### src/rtl/tdm_pkg.sv
// rtl/tdm_pkg.sv - shared types and constants for the 4-slot TDM receiver
package tdm_pkg;

  localparam int NCH = 4;

  typedef logic [1:0] slot_t;

  typedef enum logic {
    HUNT = 1'b0,
    RUN  = 1'b1
  } state_t;

endpackage

### src/rtl/tdm_slot_ctr.sv
// rtl/tdm_slot_ctr.sv - wrapping slot counter with one-hot write-enable decode
module tdm_slot_ctr
  import tdm_pkg::*;
(
  input  logic           clk,
  input  logic           rst,
  input  logic           adv,
  input  logic           load1,
  input  logic           clr,
  output slot_t          sel,
  output logic [NCH-1:0] we
);

  slot_t sel_q, sel_d;

  // clear beats load beats advance; slot 3 + 1 wraps naturally to 0
  always_comb begin
    sel_d = sel_q;
    if (clr) begin
      sel_d = '0;
    end else if (load1) begin
      sel_d = slot_t'(1);
    end else if (adv) begin
      sel_d = sel_q + slot_t'(1);
    end
  end

  always_ff @(posedge clk or posedge rst) begin
    if (rst) begin
      sel_q <= '0;
    end else begin
      sel_q <= sel_d;
    end
  end

  always_comb begin
    we        = '0;
    we[sel_q] = 1'b1;
  end

  assign sel = sel_q;

endmodule

### src/rtl/tdm_demux_4ch.sv
// rtl/tdm_demux_4ch.sv - framed 4-slot TDM receiver presenting whole frames in parallel
module tdm_demux_4ch
  import tdm_pkg::*;
#(
  parameter int W = 8
) (
  input  logic         clk,
  input  logic         rst,
  input  logic [W-1:0] din,
  input  logic         din_valid,
  input  logic         frame_sync,
  output logic [1:0]   sel,
  output logic [W-1:0] y0,
  output logic [W-1:0] y1,
  output logic [W-1:0] y2,
  output logic [W-1:0] y3,
  output logic         frame_valid,
  output logic         sync_err,
  output logic         locked
);

  state_t         state_q, state_d;
  logic [W-1:0]   shadow_q [NCH-1];
  logic [W-1:0]   shadow_d [NCH-1];
  logic [W-1:0]   y_q [NCH];
  logic [W-1:0]   y_d [NCH];
  logic           frame_valid_q, frame_valid_d;
  logic           sync_err_q, sync_err_d;
  logic           adv, load1, clr;
  logic [NCH-1:0] we, wr_en;
  slot_t          sel_w;

  tdm_slot_ctr u_slot_ctr (
    .clk   (clk),
    .rst   (rst),
    .adv   (adv),
    .load1 (load1),
    .clr   (clr),
    .sel   (sel_w),
    .we    (we)
  );

  // wr_en bit 3 means "frame complete": it loads the outputs instead of a shadow
  always_comb begin
    state_d       = state_q;
    adv           = 1'b0;
    load1         = 1'b0;
    clr           = 1'b0;
    wr_en         = '0;
    frame_valid_d = 1'b0;
    sync_err_d    = 1'b0;
    if (din_valid) begin
      if (frame_sync) begin
        wr_en      = {{(NCH-1){1'b0}}, 1'b1};
        load1      = 1'b1;
        state_d    = RUN;
        sync_err_d = (state_q == RUN) && (sel_w != '0);
      end else if (state_q == RUN) begin
        if (sel_w == '0) begin
          sync_err_d = 1'b1;
          clr        = 1'b1;
          state_d    = HUNT;
        end else begin
          wr_en         = we;
          adv           = 1'b1;
          frame_valid_d = we[NCH-1];
        end
      end
    end
  end

  always_comb begin
    for (int i = 0; i < NCH-1; i++) begin
      shadow_d[i] = wr_en[i] ? din : shadow_q[i];
    end
    for (int i = 0; i < NCH; i++) begin
      y_d[i] = y_q[i];
    end
    if (wr_en[NCH-1]) begin
      for (int i = 0; i < NCH-1; i++) begin
        y_d[i] = shadow_q[i];
      end
      y_d[NCH-1] = din;
    end
  end

  always_ff @(posedge clk or posedge rst) begin
    if (rst) begin
      state_q       <= HUNT;
      frame_valid_q <= 1'b0;
      sync_err_q    <= 1'b0;
      for (int i = 0; i < NCH-1; i++) begin
        shadow_q[i] <= '0;
      end
      for (int i = 0; i < NCH; i++) begin
        y_q[i] <= '0;
      end
    end else begin
      state_q       <= state_d;
      frame_valid_q <= frame_valid_d;
      sync_err_q    <= sync_err_d;
      for (int i = 0; i < NCH-1; i++) begin
        shadow_q[i] <= shadow_d[i];
      end
      for (int i = 0; i < NCH; i++) begin
        y_q[i] <= y_d[i];
      end
    end
  end

  assign sel         = sel_w;
  assign y0          = y_q[0];
  assign y1          = y_q[1];
  assign y2          = y_q[2];
  assign y3          = y_q[3];
  assign frame_valid = frame_valid_q;
  assign sync_err    = sync_err_q;
  assign locked      = (state_q == RUN);

endmodule

### config.mk
export PLATFORM = asap7
export DESIGN_NAME = tdm_demux_4ch
export DESIGN_NICKNAME = d
export VERILOG_FILES = /design/src/rtl/tdm_pkg.sv /design/src/rtl/tdm_slot_ctr.sv /design/src/rtl/tdm_demux_4ch.sv
export SDC_FILE = /design/constraint.sdc
export NUM_CORES = 1
export LEC_CHECK = 0
export BUFFER_PORTS_ARGS = -buffer_cell BUFx2_ASAP7_75t_R
export CAP_MARGIN = 30
export CORE_ASPECT_RATIO = 0.9
export CORE_MARGIN = 1.5
export CORE_UTILIZATION = 30
export CORNER = TC
export CTS_CLUSTER_DIAMETER = 5
export DETAILED_ROUTE_END_ITERATION = 12
export HOLD_SLACK_MARGIN = 3.0
export PLACE_DENSITY_LB_ADDON = 0.05
export REMOVE_ABC_BUFFERS = 1
export SLEW_MARGIN = 10
export SYNTH_ARGS = -nofsm -noshare
export SYNTH_HDL_FRONTEND = slang
export SYNTH_SLANG_ARGS = --single-unit
### constraint.sdc
# times in ps, capacitances in fF
create_clock -name clk -period 310 [get_ports clk]
set_input_delay 31 -clock clk [delete_from_list [all_inputs] [get_ports clk]]
set_output_delay 31 -clock clk [all_outputs]
set_load 1 [all_outputs]
==> results of run 1 <==
-- logic make-up (layout without fill, tap and decap cells) --
family                 Yosys count  in the layout  synth area share [%]
DFF                             61             61                  59.3
AOI/OAI and AO/OA               63             63                  16.5
and+or+nand+nor                 65             65                  14.8
buffers and inverters           53            120                  9.31
other                            1             61                 0.112
-- registers in the layout, indices dropped and copies added, names as in the netlist --
| signal | flops |
|---|---|
| shadow_q | 24 |
| y0 | 8 |
| locked | 1 |
| y2 | 8 |
| u_slot_ctr.sel | 2 |
| y3 | 8 |
| y1 | 8 |
| sync_err | 1 |
| frame_valid | 1 |
-- metal layers --
layer	part of all wire (%)	wire length, µm	up-vias
M7	0	0	-
M6	0	0	0
M5	4.9	36	0
M4	7.0	52	37
M3	43	319	102
M2	45	332	1384
M1	-	-	937
-- stage by stage --
step	cell area, µm²	cells	worst slack, ps
floorplan	39.9	291	46.3
global placement	46.2	422	50.8
detailed placement	46.2	422	48.5
CTS	49.1	448	46.0
global route	49.1	448	37.5
finish	49.1	448	44.8
-- worst max-delay path: stages, from the launching register on --
cell and delay (ps):
DFFASRHQNx1 79, OR5x1 67, INVx5 53, OA21x2 39
-- worst paths after layout --
path / end / from / cells past startpoint
worst max-delay path: y0[6] / u_slot_ctr.sel[0] / 3
worst min-delay path: y3[3] / rst / 4
worst max register to register: y0[6] / u_slot_ctr.sel[0] / 3
worst min register to register: y1[1] / shadow_q[9] / 2
max in group asynchronous: y1[6] / rst / 4
min in group clk: shadow_q[6] / din[6] / 3
-- repair_timing --
item	4_1_cts	5_1_grt
setup buffers	0	0
resized for setup	0	0
hold buffers	10	0
hold endpoints to repair	86	0
-- power by group through the flow --
| stage | sequential, mW | combinational (mW) | clock (mW) |
|---|---|---|---|
| 6_report | 0.426 | 0.308 | 0.212 |
| 5_1_grt | 0.432 | 0.330 | 0.224 |
| 4_1_cts | 0.427 | 0.315 | 0.216 |
| 3_5_place_dp | 0.434 | 0.311 | 0 |
| 3_3_place_gp | 0.434 | 0.310 | 0 |
| 2_1_floorplan | 0.429 | 0.210 | 0 |
-- cells in the final DEF, fill, tap and decap left out, types with 8 or more instances in the layout --
master,n
BUFx2,58
DFFASRHQNx1,61
NAND2x1,51
OR2x2,8
BUFx4,9
OA21x2,58
INVx1,36
TIEHIx1,61
-- cell type report --
type / instances / area share [%]
sequential: 61 / 47.1
multi-input combinational: 128 / 24.8
timing repair buffer: 63 / 9.74
tie: 61 / 5.44
tap: 78 / 4.63
clock buffer: 15 / 4.19
inverter: 41 / 3.89
clock inverter: 1 / 0.149
==> impl_metrics.env, run 1 <==
export IMPL_status="finished, final reports clean"
export IMPL_drtIter0Drc=76
export IMPL_arrival_ps=309
export IMPL_finalCriticalPeriod_ps=265
export IMPL_synth_async_reset_ratio_pct=100
export IMPL_globalplace_congestion=0.491
export IMPL_route_detailed_drc=0
export IMPL_synth_seq_cells=61
export IMPL_hp_class="in -> async"
export IMPL_synth_ff_type="DFFASRHQNx1"
export IMPL_grt_pass1_vias=2317
export IMPL_crit_fanout=57
export IMPL_seqPwrFrac_pct=45.1
export IMPL_clockPowerShare_pct=22.4
export IMPL_n_antenna_cell=0
export IMPL_multi_input_area_um2=12.2
export IMPL_synth_most_common_cell="DFFASRHQNx1"
export IMPL_cap_violations=0
export IMPL_die_w_um=15.0
export IMPL_fin_util_pct=38.9
export IMPL_swShare_pct=28.2
export IMPL_root_buffer="BUFx4"
export IMPL_worstSkewPairLatency_ps=63
export IMPL_finalHoldViolCount=0
export IMPL_dp_hpwl_um=470
export IMPL_clk_path_buf_depth=2
export IMPL_synth_cells=243
export IMPL_cts_tree="done"
export IMPL_final_nets=377
export IMPL_fill_cells=680
export IMPL_grt_util_m4_pct=2.09
export IMPL_drive_above_1_share_pct=40.8
export IMPL_path_clk_slew_ps=21
export IMPL_setup_viol=0
export IMPL_synth_top_area_share_pct=59.3
export IMPL_max_vdd_ir_drop_uv=3610
export IMPL_power_density_mw_per_mm2=19300
export IMPL_h_tree_depth=3
export IMPL_fmax_ghz=3.77
export IMPL_area_delta_synth_final_pct=25.9
export IMPL_p_comb_share_pct=32.5
export IMPL_end_kind="register"
export IMPL_totalNegativeSetupSlack_ps=0
export IMPL_initial_utilization_pct=30.9
export IMPL_ys_types=17
export IMPL_critPathLaunchType="register"
export IMPL_drtAntennaViolNets=0
export IMPL_grt_use_total_pct=4.58
export IMPL_vias=2460
export IMPL_grt_pass1_wl_um=1180
export IMPL_grt_start_max_net_pins=62
export IMPL_yosysWarnings=1
export IMPL_wl_per_cell_um=1.65
export IMPL_synth_top_area_cell="DFFASRHQNx1"
export IMPL_clock_skew_ps=4.61
export IMPL_leakagePower_nw=31.8
export IMPL_seqCellArea_um2=23.1
export IMPL_dr_pass1_iters=2
export IMPL_power_mw=0.945
export IMPL_gr_usage_m3_pct=7.66
export IMPL_p_sw_mw=0.266
export IMPL_grt_overflow=0
export IMPL_portBuffers=48
export IMPL_cp_data_required_time_ps=354
export IMPL_r2r_slack_ps=45
export IMPL_slew_headroom_pct=44.5
export IMPL_rsz0062_at_grt="false"
export IMPL_wl_um=740
export IMPL_path_class="reg -> reg"
export IMPL_timing_final_max_slew_violations=0
export IMPL_io_pins=49
export IMPL_avgSynthCellArea_um2=0.160
export IMPL_fp_dieArea_um2=207
export IMPL_coreArea_um2=126
export IMPL_numCtsBuffers=9
export IMPL_use_m2_pct=10.7
export IMPL_busiest_layer="M2"
export IMPL_post_route_period_util_pct=85.6
export IMPL_worstMarginPinSlew_ps=178
export IMPL_synth_common_cells="DFFASRHQNx1, OA21x2, NAND2x1"
export IMPL_dieHeight_um=13.8
export IMPL_viasPerCell=5.49
export IMPL_netlist_area_um2=39.0
export IMPL_p_int_mw=0.679
export IMPL_clkSinkCount=61
export IMPL_hold_slack_ps=6.54
export IMPL_ys_seq_area_share_pct=59.3
export IMPL_yosys_top_cells_area="DFFASRHQNx1, OA21x2, NAND2x1, INVx1, BUFx12f"
export IMPL_num_rows=39
Power figures use the tool's default switching activity.
==> inputs of run 2 (changes only) <==
--- a/config.mk
+++ b/config.mk
@@ -11,6 +11,7 @@
 export CORE_MARGIN = 1.5
 export CORE_UTILIZATION = 30
 export CORNER = TC
+export CTS_BUF_LIST = BUFx8_ASAP7_75t_R
 export CTS_CLUSTER_DIAMETER = 5
 export DETAILED_ROUTE_END_ITERATION = 12
 export HOLD_SLACK_MARGIN = 3.0
==> run 2 against run 1 <==
Compared with the run above: power rose by 1.2%; worst hold slack got worse by 2.7 ps; non-clock buffer count fell by 10; count of clock-buffer cells in the layout fell by 3; sequential cell count did not move; clock skew fell by 1.9 ps; highest routed layer unchanged; largest power group unchanged; cell count fell by 2.2%; worst setup slack got worse by 7.5 ps.
==> impl_metrics.env, run 2 (synthesized netlist as in run 1, its figures left out) <==
export IMPL_slew_headroom_pct=45.1
export IMPL_worstSkewPairLatency_ps=53
export IMPL_cts_tree="done"
export IMPL_dieHeight_um=13.8
export IMPL_power_density_mw_per_mm2=19700
export IMPL_cap_violations=0
export IMPL_path_class="reg -> reg"
export IMPL_hold_buffers=0
export IMPL_max_vdd_ir_drop_uv=3810
export IMPL_drive_above_1_share_pct=39.2
export IMPL_critPathLaunchType="register"
export IMPL_n_antenna_cell=0
export IMPL_crit_fanout=57
export IMPL_rsz0062_at_grt="false"
export IMPL_final_cells=438
export IMPL_area_delta_synth_final_pct=24.6
export IMPL_h_tree_depth=3
export IMPL_initial_utilization_pct=30.9
export IMPL_die_w_um=15.0
export IMPL_clk_path_buf_depth=2
export IMPL_wl_per_cell_um=1.67
export IMPL_grt_overflow=0
export IMPL_setup_ws_ps=37.3
export IMPL_largest_register_ffs=24
export IMPL_dp_cells=422
export IMPL_max_flop_register="shadow_q"
export IMPL_num_rows=39
export IMPL_coreArea_um2=126
export IMPL_grt_pass1_vias=2259
export IMPL_vias=2412
export IMPL_dr_pass1_iters=2
export IMPL_portBuffers=48
export IMPL_viasPerCell=5.51
export IMPL_fmax_ghz=3.67
export IMPL_globalplace_congestion=0.491
export IMPL_worstMarginPinSlew_ps=176
export IMPL_finalHoldViolCount=0
export IMPL_cp_data_required_time_ps=344
export IMPL_numCtsBuffers=9
export IMPL_wl_um=731
export IMPL_clkSinkCount=61
export IMPL_path_clk_slew_ps=14
export IMPL_totalNegativeSetupSlack_ps=0
export IMPL_io_pins=49
export IMPL_cts_resized=0
export IMPL_drtIter0Drc=68
export IMPL_arrival_ps=307
export IMPL_hp_class="in -> async"
export IMPL_post_place_ws_ps=48.5
export IMPL_final_cell_mix="DFFASRHQNx1, TIEHIx1, OA21x2, NAND2x1, BUFx2"
export IMPL_root_buffer="BUFx8"
export IMPL_status="finished, final reports clean"
export IMPL_clock_skew_ps=2.75
export IMPL_grt_use_total_pct=4.56
export IMPL_post_route_period_util_pct=88.0
export IMPL_postCtsSetupRepairBufs=0
export IMPL_drtAntennaViolNets=0
export IMPL_grt_pass1_wl_um=1170
export IMPL_grt_start_max_net_pins=62
export IMPL_fp_dieArea_um2=207
export IMPL_route_detailed_drc=0
export IMPL_finalCriticalPeriod_ps=273
export IMPL_final_nets=367
export IMPL_end_kind="register"
export IMPL_setup_viol=0
export IMPL_timing_final_max_slew_violations=0
export IMPL_r2r_slack_ps=37
export IMPL_dp_hpwl_um=470
export IMPL_leakagePower_nw=31.4
==> run 2: cell types whose count changed in the layout (fill, tap and decap cells not counted), sizes merged <==
cell / change
BUF: -13
INV: +3
==> run 2: metal layers <==
| metal | up-vias | global-route usage (%) | wire length, µm |
|---|---|---|---|
| M1 | 917 | - | - |
| M3 | 102 | 7.48 | 309 |
| M2 | 1356 | 10.6 | 329 |
| M5 | 0 | 2.57 | 39 |
| M7 | - | 0 | 0 |
| M6 | 0 | 0 | 0 |
| M4 | 37 | 2.11 | 52 |
==> run 2: cell type report <==
cell class,instances,area [µm²]
Clock buffer,12,2.10
Clock inverter,4,0.248
Fill cell,680,77.7
Inverter,41,1.91
Multi-Input combinational cell,128,12.2
Sequential cell,61,23.1
Tap cell,78,2.27
Tie cell,61,2.67
Timing Repair Buffer,53,4.05
==> run 2: critical path, cell delays in order, from the launching register on <==
cell and delay (ps):
DFFASRHQNx1 77, OR5x1 67, INVx5 50, OA21x2 40
==> run 2: path summary, 6_finish.rpt <==
| path | from | endpoint | depth (start not counted) |
|---|---|---|---|
| max | u_slot_ctr.sel[0] | y0[6] | 3 |
| min | rst | shadow_q[13] | 3 |
| max reg2reg | u_slot_ctr.sel[0] | y0[6] | 3 |
| min reg2reg | locked | locked | 1 |
| max in group asynchronous | rst | y1[6] | 3 |
| min in group clk | din[6] | shadow_q[6] | 2 |
==> run 2: metrics by stage <==
stage / area (µm²) / util (%) / power (mW) / hold slack, ps
3_5_place_dp: 46.2 / 36.6 / 0.745 / 63.7
5_1_grt: 48.6 / 38.5 / 0.998 / 4.23
3_3_place_gp: 46.2 / 36.6 / 0.744 / 63.4
6_report: 48.6 / 38.5 / 0.956 / 3.87
4_1_cts: 48.6 / 38.5 / 0.970 / 4.78
2_1_floorplan: 39.9 / - / 0.639 / 41.7
==> run 2: power breakdown <==
group	total [mW]	leakage, nW	internal (mW)	switching [mW]
clock network	0.223	3.10	0.134	0.0892
logic	0.305	17.2	0.176	0.129
registers	0.428	11.2	0.377	0.0505
==> inputs of run 3 (changes only) <==
--- a/config.mk
+++ b/config.mk
@@ -7,6 +7,8 @@
 export LEC_CHECK = 0
 export BUFFER_PORTS_ARGS = -buffer_cell BUFx2_ASAP7_75t_R
 export CAP_MARGIN = 30
+export CELL_PAD_IN_SITES_DETAIL_PLACEMENT = 0
+export CELL_PAD_IN_SITES_GLOBAL_PLACEMENT = 1
 export CORE_ASPECT_RATIO = 0.9
 export CORE_MARGIN = 1.5
 export CORE_UTILIZATION = 30
==> run 3 against run 2 <==
Compared with the run above: sequential power about the same; routed wire length increased by 1.5%; clock skew decreased by 0.48 ps; power decreased by 2.5%; worst hold slack got worse by 2.4 ps; critical path depth unchanged; worst setup slack improved by 0.27 ps.
==> impl_metrics.env, run 3 (synthesized netlist as in run 1, its figures left out) <==
export IMPL_status="finished, final reports clean"
export IMPL_worstSkewPairLatency_ps=52
export IMPL_power_density_mw_per_mm2=19300
export IMPL_initial_utilization_pct=30.9
export IMPL_leakagePower_nw=31.0
export IMPL_cp_data_required_time_ps=344
export IMPL_grt_use_total_pct=4.58
export IMPL_n_antenna_cell=0
export IMPL_critPathLaunchType="register"
export IMPL_die_w_um=15.0
export IMPL_post_place_ws_ps=48.8
export IMPL_finalHoldViolCount=0
export IMPL_slowest_delay_ps=77
export IMPL_setup_viol=0
export IMPL_portBuffers=48
export IMPL_drtIter0Drc=39
export IMPL_largest_register_ffs=24
export IMPL_max_flop_register="shadow_q"
export IMPL_final_cells=437
export IMPL_worstMarginPinSlew_ps=170
export IMPL_rsz0062_at_grt="false"
export IMPL_setup_ws_ps=37.5
export IMPL_cts_resized=0
export IMPL_cap_violations=0
export IMPL_clkSinkCount=61
export IMPL_power_mw=0.932
export IMPL_globalplace_congestion=0.499
export IMPL_dr_wl_m4_um=47
export IMPL_crit_fanout=57
export IMPL_max_vdd_ir_drop_uv=3500
export IMPL_vias=2393
export IMPL_fmax_ghz=3.67
export IMPL_h_tree_depth=3
export IMPL_route_detailed_drc=0
export IMPL_clk_path_buf_depth=2
export IMPL_fp_dieArea_um2=207
export IMPL_wl_um=742
export IMPL_drive_above_1_share_pct=38.2
export IMPL_clock_skew_ps=2.27
export IMPL_slew_headroom_pct=46.9
export IMPL_end_kind="register"
export IMPL_m3_length_um=304
export IMPL_multi_input_area_um2=12.2
export IMPL_dr_pass1_iters=2
export IMPL_cts_tree="done"
export IMPL_grt_start_max_net_pins=62
export IMPL_path_clk_slew_ps=14
export IMPL_grt_pass1_wl_um=1180
export IMPL_totalNegativeSetupSlack_ps=0
export IMPL_seqCellArea_um2=23.1
export IMPL_final_nets=367
export IMPL_fill_cells=675
export IMPL_io_pins=49
export IMPL_m2_length_um=352
export IMPL_root_buffer="BUFx8"
export IMPL_drtAntennaViolNets=0
export IMPL_hold_buffers=0
export IMPL_dp_cells=422
export IMPL_arrival_ps=306
export IMPL_num_rows=39
export IMPL_post_route_period_util_pct=87.9
export IMPL_finalCriticalPeriod_ps=272
export IMPL_postCtsSetupRepairBufs=0
export IMPL_dieHeight_um=13.8
export IMPL_timing_final_max_slew_violations=0
export IMPL_grt_overflow=0
export IMPL_viasPerCell=5.48
export IMPL_dp_hpwl_um=470
export IMPL_final_cell_mix="DFFASRHQNx1, TIEHIx1, OA21x2, NAND2x1, BUFx2"
export IMPL_hp_class="in -> async"
export IMPL_grt_pass1_vias=2251
export IMPL_path_class="reg -> reg"
export IMPL_slowest_stage="DFFASRHQNx1"
export IMPL_numCtsBuffers=9
export IMPL_wl_per_cell_um=1.70
export IMPL_area_delta_synth_final_pct=23.7
export IMPL_coreArea_um2=126
export IMPL_crit_chain="OR5x1 > INVx5 > OA21x2"
## run 3: cell count changes in the layout (fill, tap and decap cells not counted), sizes merged
cell  previous run  this run
BUF             65        63
INV             45        46
## run 3: path summary, 6_finish.rpt
kind                                        start            to  slack [ps]  cells past startpoint
worst max register to register  u_slot_ctr.sel[0]         y0[1]          38                      3
min in group clk                           din[5]  shadow_q[13]           7                      2
max in group asynchronous                     rst         y2[3]         265                      3
worst min-delay path                          rst  shadow_q[21]           2                      3
worst max-delay path            u_slot_ctr.sel[0]         y0[1]          38                      3
worst min register to register             locked        locked          67                      1
## run 3: per-stage QoR
stage | instance area (µm²) | utilization, % | hold slack (ps)
final | 48.2 | 38.2 | 1.51
after global routing | 48.2 | 38.2 | 4.53
after CTS | 48.2 | 38.2 | 5.43
after detailed placement | 46.2 | 36.6 | 63.9
after global placement | 46.2 | 36.6 | 63.9
after floorplan | 39.9 | - | 41.7
## run 3: per-layer routing
layer	GRT usage (%)	part of all wire [%]	vias up
M1	-	-	916
M2	10.9	47	1350
M3	7.46	41	89
M4	2.00	6.3	38
M5	2.53	5.0	0
M6	0	0	0
M7	0	0	-
## run 3: critical path: cells and delay by family, from the launching register on
family / cells / cell delay (ps)
flops: 1 / 77
simple gates: 1 / 68
buf+inv: 1 / 49
compound gates: 1 / 40
## run 3: final cells by class
cell class	count	share of cell area (%)
clock inverter	5	0.514
inverter	41	3.96
tie	61	5.53
tap	78	4.72
multi-input combinational	128	25.3
timing repair buffer	53	8.41
sequential	61	48.0
clock buffer	10	3.63
## run 3: power by group
| group | switching [mW] | total, mW | internal (mW) |
|---|---|---|---|
| clock | 0.0855 | 0.198 | 0.112 |
| combinational | 0.130 | 0.306 | 0.177 |
| sequential | 0.0506 | 0.428 | 0.377 |
| total | 0.266 | 0.932 | 0.666 |
